<file path="src/rtl/packet_pkg.sv">
// Shared switch packet format: widths, the packed flit struct and its bit width.
package packet_pkg;

    localparam int NUM_PORTS  = 4;
    localparam int ADDR_WIDTH = 4;
    localparam int PAYLOAD_W  = 32;

    typedef struct packed {
        logic [1:0]            src;
        logic [ADDR_WIDTH-1:0] dst;
        logic [PAYLOAD_W-1:0]  data;
    } packet_t;

    localparam int PKT_W = $bits(packet_t);

endpackage

</file>
<file path="src/rtl/sync_fifo.sv">
// Single-clock FIFO with a show-ahead head; pointers wrap naturally at DEPTH (power of two).
module sync_fifo #(
    parameter int WIDTH = 8,
    parameter int DEPTH = 4
) (
    input  logic                         clk,
    input  logic                         rst_n,
    input  logic                         push,
    input  logic                         pop,
    input  logic [WIDTH-1:0]             wdata,
    output logic [WIDTH-1:0]             head,
    output logic [$clog2(DEPTH+1)-1:0]   count,
    output logic                         full,
    output logic                         empty
);

    localparam int AW = $clog2(DEPTH);
    localparam int CW = $clog2(DEPTH+1);

    logic [WIDTH-1:0] mem [DEPTH];
    logic [AW-1:0]    wr_ptr;
    logic [AW-1:0]    rd_ptr;
    logic             push_ok;
    logic             pop_ok;

    assign push_ok = push && !full;
    assign pop_ok  = pop && !empty;

    always_ff @(posedge clk or negedge rst_n) begin
        if (!rst_n) begin
            wr_ptr <= '0;
            rd_ptr <= '0;
            count  <= '0;
        end else begin
            if (push_ok) wr_ptr <= wr_ptr + AW'(1);
            if (pop_ok)  rd_ptr <= rd_ptr + AW'(1);
            case ({push_ok, pop_ok})
                2'b10:   count <= count + CW'(1);
                2'b01:   count <= count - CW'(1);
                default: ;
            endcase
        end
    end

    // Storage needs no reset: head is only consumed while the FIFO is non-empty.
    always_ff @(posedge clk) begin
        if (push_ok) mem[wr_ptr] <= wdata;
    end

    assign head  = mem[rd_ptr];
    assign full  = (count == CW'(DEPTH));
    assign empty = (count == '0);

endmodule

</file>
<file path="src/rtl/ingress_port_ctrl.sv">
// Ingress side of one switch port: buffers packets, requests the arbiter for the head
// packet, drops undeliverable (dst==0) packets and launches granted flits to the crossbar.
module ingress_port_ctrl
    import packet_pkg::*;
#(
    parameter int PORT_ID    = 0,
    parameter int FIFO_DEPTH = 4
) (
    input  logic                              clk,
    input  logic                              rst_n,
    // Input handshake: a packet transfers on a cycle where in_valid && in_ready;
    // in_valid/in_pkt must hold until that cycle, in_ready never depends on in_valid.
    input  logic                              in_valid,
    output logic                              in_ready,
    input  packet_t                           in_pkt,
    output logic                              port_req,
    output logic [ADDR_WIDTH-1:0]             port_dst,
    input  logic                              grant,
    output logic                              xbar_valid,
    output packet_t                           xbar_pkt,
    output logic [$clog2(FIFO_DEPTH+1)-1:0]   fifo_level,
    output logic [15:0]                       sent_cnt,
    output logic [7:0]                        drop_cnt
);

    localparam int CW = $clog2(FIFO_DEPTH+1);
    localparam logic [CW:0] DEPTH_V = (CW+1)'(FIFO_DEPTH);

    packet_t     wr_pkt;
    packet_t     head_pkt;
    logic        fifo_full;
    logic        fifo_empty;
    logic        push;
    logic        pop;
    logic        launch;
    logic        drop;
    logic [CW:0] count_next;

    always_comb begin
        wr_pkt     = in_pkt;
        wr_pkt.src = PORT_ID[1:0];
    end

    assign push     = in_valid && in_ready && !fifo_full;
    assign port_req = !fifo_empty && (head_pkt.dst != '0);
    assign port_dst = port_req ? head_pkt.dst : '0;
    assign launch   = port_req && grant;
    assign drop     = !fifo_empty && (head_pkt.dst == '0);
    assign pop      = launch || drop;

    assign count_next = {1'b0, fifo_level} + {{CW{1'b0}}, push} - {{CW{1'b0}}, pop};

    sync_fifo #(
        .WIDTH (PKT_W),
        .DEPTH (FIFO_DEPTH)
    ) u_fifo (
        .clk   (clk),
        .rst_n (rst_n),
        .push  (push),
        .pop   (pop),
        .wdata (wr_pkt),
        .head  (head_pkt),
        .count (fifo_level),
        .full  (fifo_full),
        .empty (fifo_empty)
    );

    // Registered launch lines up with the arbiter's registered mux select for the same grant.
    always_ff @(posedge clk or negedge rst_n) begin
        if (!rst_n) begin
            in_ready   <= 1'b0;
            xbar_valid <= 1'b0;
            xbar_pkt   <= '0;
            sent_cnt   <= '0;
            drop_cnt   <= '0;
        end else begin
            in_ready   <= (count_next < DEPTH_V);
            xbar_valid <= launch;
            if (launch) xbar_pkt <= head_pkt;
            if (xbar_valid) sent_cnt <= sent_cnt + 16'd1;
            if (drop && (drop_cnt != 8'hFF)) drop_cnt <= drop_cnt + 8'd1;
        end
    end

endmodule
</file>
<file path="config.mk">
export PLATFORM = asap7
export DESIGN_NAME = ingress_port_ctrl
export DESIGN_NICKNAME = d
export VERILOG_FILES = /design/src/rtl/packet_pkg.sv /design/src/rtl/sync_fifo.sv /design/src/rtl/ingress_port_ctrl.sv
export SDC_FILE = /design/constraint.sdc
export NUM_CORES = 1
export LEC_CHECK = 0
export ABC_AREA = 1
export BUFFER_PORTS_ARGS = -buffer_cell BUFx4_ASAP7_75t_R
export CORE_MARGIN = 1
export CORE_UTILIZATION = 50
export CORNER = TC
export DETAILED_ROUTE_END_ITERATION = 10
export PLACE_DENSITY = 0.68
export SYNTH_ARGS = -nofsm -noshare
export SYNTH_HDL_FRONTEND = slang
export SYNTH_SLANG_ARGS = --single-unit
</file>
<file path="constraint.sdc">
# times in ps, capacitances in fF
create_clock -name clk -period 770 [get_ports clk]
set_input_delay 77 -clock clk [delete_from_list [all_inputs] [get_ports clk]]
set_output_delay 77 -clock clk [all_outputs]
set_load 3 [all_outputs]
</file>
==> results.json, run 1 <==
{
  "dp_hpwl_um": 1480,
  "place_congestion": 0.5154,
  "syn-instance-count": 1024,
  "wl_m4_um": 181,
  "path_delay_family": "buffers and inverters",
  "worstPathCellList": "BUFx6f > OAI21x1 > NOR2x1 > NOR2x1 > NOR2x1 > AO21x2 > INVx1 > BUFx4",
  "insertedDiodeCount": 0,
  "overflow": 0,
  "die_h_um": 18.78,
  "crit_arrival_ps": 432,
  "grt_pass1_vias": 8121,
  "m2_length_um": 1064,
  "die_x_um": 18.78,
  "crit_required_ps": 693,
  "dr.pass1.iters": 3,
  "layout_setup_ws_ps": 260.8,
  "slew_headroom_pct": 33.13,
  "crit_type": "reg2out",
  "ys_types": 28,
  "vdd_drop_max_uv": 3270,
  "cpPeakStageDelay_ps": 72,
  "ioPinCount": 114,
  "dieArea_sq_um": 352.7,
  "clk_latency_ps": 97,
  "yosysSeqAreaShare_pct": 48.41,
  "swShare_pct": 36.34,
  "worstPathMaxFanout": 73,
  "via_per_inst": 6.633,
  "synthToLayoutAreaGrowth_pct": 13.80,
  "track_usage_pct": 8.286,
  "drive_gt1_share_pct": 17.53,
  "cts_buffers": 26,
  "place_ws_ps": 296.5,
  "wl_m3_um": 1048,
  "endpoint_kind": "output port",
  "min_path_type": "in2async",
  "period_minus_slack_ps": 509.2,
  "setup-violations-final": 0,
  "wire_per_inst_um": 1.821,
  "hold_viol": 0,
  "syn_area_sq_um": 140.8,
  "p_int_uw": 1142,
  "seq_power_share_pct": 40.5,
  "ctsResizeCount": 0,
  "r2r_start": "u_fifo.rd_ptr[1]",
  "start_util_pct": 51.06,
  "grt_max_degree": 74,
  "place_area_sq_um": 153.6,
  "p_clk_share_pct": 14.9,
  "wirelength_um": 2393,
  "port_buffers": 109,
  "ys_ff_latch": 213,
  "route.detailed.drc": 0,
  "finalNonFillerCells": 1314,
  "cts_setup_buffers": 0,
  "cts_tree": "done",
  "max_freq_ghz": 1.964,
  "p_comb_share_pct": 44.6,
  "final_area_sq_um": 160.2,
  "nNetsFinal": 1214,
  "max_cap_viol_count": 0,
  "worst_pin_slew_ps": 214.0,
  "finalCritPeriodShare_pct": 66.13,
  "clk_pin_slew_ps": 16,
  "cts_max_level": 1,
  "status": "finished clean",
  "r2r_slack_ps": 285,
  "p_sw_uw": 651.7,
  "cts_buffer_depth": 3,
  "p_leak_uw": 0.1165,
  "yosys_warnings": 1,
  "postRouteAntennaNets": 0,
  "num_vias": 8716,
  "placementRows": 61,
  "worst-r2r-cell-count": 10,
  "fin_setup_tns_ps": 0,
  "cp_slowest_cell": "DFFASRHQNx1",
  "cts_root_buffer": "BUFx4",
  "rsz0062_at_grt": "no",
  "power.density_mw_per_mm2": 11190,
  "start_kind": "flop",
  "dp_cells": 1266,
  "fp.coreArea_sq_um": 275.7,
  "hold_buffers": 0,
  "drv_slew": 0,
  "critPathBufInv": 3,
  "rr_endpoint": "xbar_pkt[29]",
  "synth.avg_cell_area_sq_um": 0.1375,
  "cpMostUsedCell": "NOR2x1",
  "cts.sinks": 213,
  "drtIter0Drc": 164,
  "clock_skew_ps": 6.756,
  "grt_pass1_wl_um": 3850,
  "hold_ws_ps": 9.908,
  "highest_layer": "M5"
}
power groups by stage:
stage	Clock (uW)	Sequential [uW]	Combinational (uW)
after floorplan	0	722	688
after global placement	0	736	797
after global routing	283	737	844
after detailed placement	0	736	801
final	268	726	799
after CTS	272	727	805
worst register-to-register path, delay by kind of cell, from the launching register on:
family                 cells  stage delay, ps
AO/OA/AOI/OAI              3             119
buffers and inverters      2             129
flip-flops                 1              72
AND/OR/NAND/NOR            5             157
synth_stat cells:
cell type	number	area, sq um
NOR2x1	230	20.12
AO21x1	188	16.45
DFFHQNx1	144	41.99
NAND2x1	114	9.973
INVx1	70	3.062
DFFASRHQNx1	69	26.16
BUFx2	36	2.624
AOI21x1	35	4.082
AO32x1	32	3.732
XOR2x2	28	4.491
BUFx3	18	1.575
OAI21x1	15	1.750
AND2x2	9	0.7873
BUFx4f	8	0.9331
AND3x1	6	0.5249
BUFx6f	4	0.5832
INVx2	3	0.1750
NAND3x1	3	0.4811
OAI22x1	2	0.2916
OR3x1	2	0.1750
AND4x1	1	0.1021
AO21x2	1	0.1021
INVx3	1	0.07290
NAND2x2	1	0.1458
NOR2x2	1	0.1458
NOR3x1	1	0.1604
TIEHIx1	1	0.04374
TIELOx1	1	0.04374
cells in the final DEF, fill, tap and decap left out, drive strengths merged:
cell type,count
NOR2,231
AO21,189
BUF,165
DFFHQN,144
NAND2,115
INV,74
DFFASRHQN,69
TIEHI,69
AOI21,35
AO32,32
XOR2,28
OAI21,15
AND2,9
AND3,6
NAND3,3
OR3,2
OAI22,2
TIELO,2
NOR3,1
AND4,1
stage by stage:
stage | util [%] | power [uW]
after floorplan | - | 1410
after global placement | 55.71 | 1533
after detailed placement | 55.71 | 1538
after CTS | 58.10 | 1804
after global routing | 58.10 | 1864
final | 58.10 | 1793
area by class of cell:
type,count,area (sq um)
Fill cell,1569,115.5
Sequential cell,213,68.15
Multi-Input combinational cell,669,63.51
Timing Repair Buffer,117,11.94
Clock buffer,48,6.605
Tap cell,122,3.558
Inverter,74,3.324
Tie cell,71,3.106
cells by family (layout without fill, tap and decap cells):
logic type             Yosys count  in the layout  share of synthesized area (%)
other                            2             71                        0.06214
AO/OA/AOI/OAI                  273            273                          18.76
buffers and inverters          140            239                          6.411
XOR/XNOR                        28             28                          3.190
flip-flops                     213            213                          48.41
AND/OR/NAND/NOR                368            368                          23.17
registers in the layout (all words and copies together), names as in the netlist:
register,flops
xbar_pkt,36
drop_cnt,8
in_ready,1
u_fifo.wr_ptr,2
xbar_valid,1
u_fifo.rd_ptr,2
u_fifo.count,3
u_fifo.mem,144
sent_cnt,16
metal layers:
| metal | up-vias | global-route usage [%] |
|---|---|---|
| M7 | - | 0 |
| M6 | 0 | 0 |
| M5 | 0 | 2.473 |
| M4 | 89 | 2.172 |
| M3 | 348 | 15.46 |
| M2 | 4753 | 20.78 |
| M1 | 3526 | - |
worst max path at each step:
stage | from | to | slack [ps] | cells after the start
after global placement | u_fifo.rd_ptr[0] | xbar_pkt[0] | 302 | 10
after global routing | u_fifo.rd_ptr[0] | port_req | 237 | 8
after floorplan | u_fifo.rd_ptr[1] | u_fifo.count[0] | 463 | 10
after CTS | u_fifo.rd_ptr[0] | port_req | 257 | 8
final | u_fifo.rd_ptr[1] | port_req | 261 | 8
after detailed placement | u_fifo.rd_ptr[0] | xbar_pkt[1] | 297 | 10
Note: power is estimated with default switching activity, not from simulation.
==> inputs of run 2 (changes only) <==
Settings changed: ABC_AREA 1 to 0, PLACE_DENSITY 0.68 to 0.71.
Clock period 770 ps to 450 ps, I/O delays scaled along.
==> results.json, run 2 <==
{
  "status": "finished clean",
  "fin_setup_tns_ps": 0,
  "dieArea_sq_um": 344.8,
  "synth_largest_area_cell": "DFFHQNx1",
  "die_h_um": 18.57,
  "synth_top_area_share_pct": 30.59,
  "power.density_mw_per_mm2": 19030,
  "clk_latency_ps": 96,
  "clock_skew_ps": 6.905,
  "wire_per_inst_um": 1.743,
  "endpoint": "port_req",
  "crit_arrival_ps": 380,
  "synth.avg_cell_area_sq_um": 0.1334,
  "nNetsFinal": 1301,
  "final_area_sq_um": 163.1,
  "setup-violations-final": 0,
  "ioPinCount": 114,
  "vdd_drop_max_uv": 7533,
  "drive_gt1_share_pct": 30.80,
  "cts_buffer_depth": 3,
  "worst-r2r-cell-count": 8,
  "port_buffers": 109,
  "cp_num_cells": 6,
  "start_kind": "flop",
  "synth.most_common_cell": "NOR2x1",
  "hold_buffers": 75,
  "p_leak_uw": 0.1252,
  "ys_ff_latch": 213,
  "max_cap_viol_count": 0,
  "cts_max_level": 1,
  "crit_type": "reg2out",
  "place_ws_ps": 67.74,
  "yosys_warnings": 1,
  "hold_viol": 0,
  "wirelength_um": 2437,
  "overflow": 0,
  "syn-instance-count": 1029,
  "drtIter0Drc": 187,
  "via_per_inst": 6.454,
  "drv_slew": 0,
  "largest_register_ffs": 144,
  "cp_slowest_cell": "DFFASRHQNx1",
  "grt_pass1_wl_um": 3940,
  "synth.area.top_cells": "DFFHQNx1 (31%), DFFASRHQNx1 (19%), NOR2x1 (10%)",
  "route.detailed.drc": 0,
  "max_freq_ghz": 2.352,
  "r2r_slack_ps": 66,
  "postRouteAntennaNets": 0,
  "dr.pass1.iters": 3,
  "final_common_cell": "NOR2x1",
  "place_congestion": 0.5375,
  "synthToLayoutAreaGrowth_pct": 18.78,
  "cts_buffers": 26,
  "worst_pin_slew_ps": 269.4,
  "fp.coreArea_sq_um": 272.2,
  "worstPathMaxFanout": 17,
  "dp_hpwl_um": 1468,
  "cp-startpoint": "u_fifo.rd_ptr[1]",
  "endpoint_kind": "output port",
  "ctsResizeCount": 0,
  "yosysSeqAreaShare_pct": 49.64,
  "period_minus_slack_ps": 425.1,
  "insertedDiodeCount": 0,
  "crit_required_ps": 405,
  "num_vias": 9023,
  "finalCritPeriodShare_pct": 94.47,
  "reg_top3": "u_fifo.mem: 144 flops, xbar_pkt: 36 flops, sent_cnt: 16 flops",
  "worstPathCellList": "INVx1 > BUFx3 > OA211x2 > OR4x1 > OA21x2 > BUFx4",
  "die_x_um": 18.57,
  "min_path_type": "in2async",
  "critPathBufInv": 3,
  "r2r_start": "u_fifo.rd_ptr[1]",
  "synth_ff_type": "DFFHQNx1",
  "grt_pass1_vias": 8215,
  "path_delay_family": "buffers and inverters",
  "track_usage_pct": 8.530,
  "final_util_pct": 59.92,
  "rr_endpoint": "xbar_pkt[20]",
  "hold_ws_ps": 8.525,
  "syn_area_sq_um": 137.3,
  "cts_root_buffer": "BUFx4",
  "cts_tree": "done",
  "cts_setup_buffers": 0,
  "ys_types": 28,
  "rsz0062_at_grt": "no",
  "cpPeakStageDelay_ps": 64,
  "layout_setup_ws_ps": 24.89,
  "cts.sinks": 213,
  "clk_pin_slew_ps": 16,
  "place_area_sq_um": 151.7,
  "final_cell_mix": "NOR2x1 (157), AO21x1 (148), INVx1 (145)",
  "grt_max_degree": 81,
  "slew_headroom_pct": 15.82,
  "largest-register": "u_fifo.mem",
  "start_util_pct": 50.44,
  "synth_commonest_cells": "NOR2x1 (157), AO21x1 (148), INVx1 (145)",
  "async_flop_share_pct": 32.39,
  "placementRows": 61
}
==> run 2: cell count changes in the layout (fill, tap and decap cells not counted), sizes merged, moves of 7 or more <==
cell | previous run | this run
AO21 | 189 | 148
AO32 | 32 | 0
AOI21 | 35 | 0
BUF | 165 | 244
INV | 74 | 147
NAND2 | 115 | 78
NOR2 | 231 | 157
OA21 | 0 | 40
OA211 | 0 | 74
OAI21 | 15 | 8
OR3 | 2 | 43
OR4 | 0 | 8
XNOR2 | 0 | 18
XOR2 | 28 | 2
==> run 2: layer usage <==
layer / up-vias / wire length (um) / global-route usage [%]
M2: 4825 / 988 / 20.70
M4: 92 / 224 / 2.137
M3: 419 / 1149 / 17.02
M7: - / 0 / 0
M5: 0 / 74 / 1.999
M1: 3687 / - / -
M6: 0 / 0 / 0
==> run 2: per-stage QoR <==
step	instances	total power [uW]
finish	1398	3104
global route	1398	3222
CTS	1398	3118
detailed placement	1278	2689
global placement	1278	2677
floorplan	1098	2447
==> run 2: logic make-up after synthesis <==
| group | synth area share (%) |
|---|---|
| AOI/OAI and AO/OA | 19.82 |
| xor gates and xnor gates | 2.390 |
| buffers and inverters | 8.347 |
| DFF | 49.64 |
| other | 0.06372 |
| and+or+nand+nor | 19.74 |
==> run 2: worst min-delay path by stage <==
stage / endpoint / slack [ps] / start / cells after the start
final: xbar_pkt[26] / 9 / rst_n / 3
after global routing: xbar_pkt[26] / 6 / rst_n / 3
after CTS: u_fifo.wr_ptr[0] / 10 / in_valid / 4
after detailed placement: drop_cnt[7] / 60 / drop_cnt[7] / 1
after global placement: drop_cnt[7] / 59 / drop_cnt[7] / 1
after floorplan: drop_cnt[0] / 24 / rst_n / 0
==> run 2: layout make-up <==
class                      instances  area [sq um]
clock buffer                      44         5.817
tie                               71         3.106
fill                            1485         109.1
tap                              122         3.558
sequential                       213         68.15
timing repair buffer             200         18.34
clock inverter                     1        0.1021
multi-input combinational        601         57.59
inverter                         146         6.401
==> run 2: worst reg2reg max path: stages, from the launching register on <==
cell	delay, ps
DFFASRHQNx1	64
INVx1	23
BUFx3	36
OA211x2	49
OR4x1	50
OAI21x1	24
BUFx3	61
OR3x1	34
OA21x2	21
==> run 2: power by group <==
part	total, uW	internal, uW	switching [uW]
combinational	1460	771	693
sequential	1220	1030	187
clock	422	233	190
total	3100	2030	1070
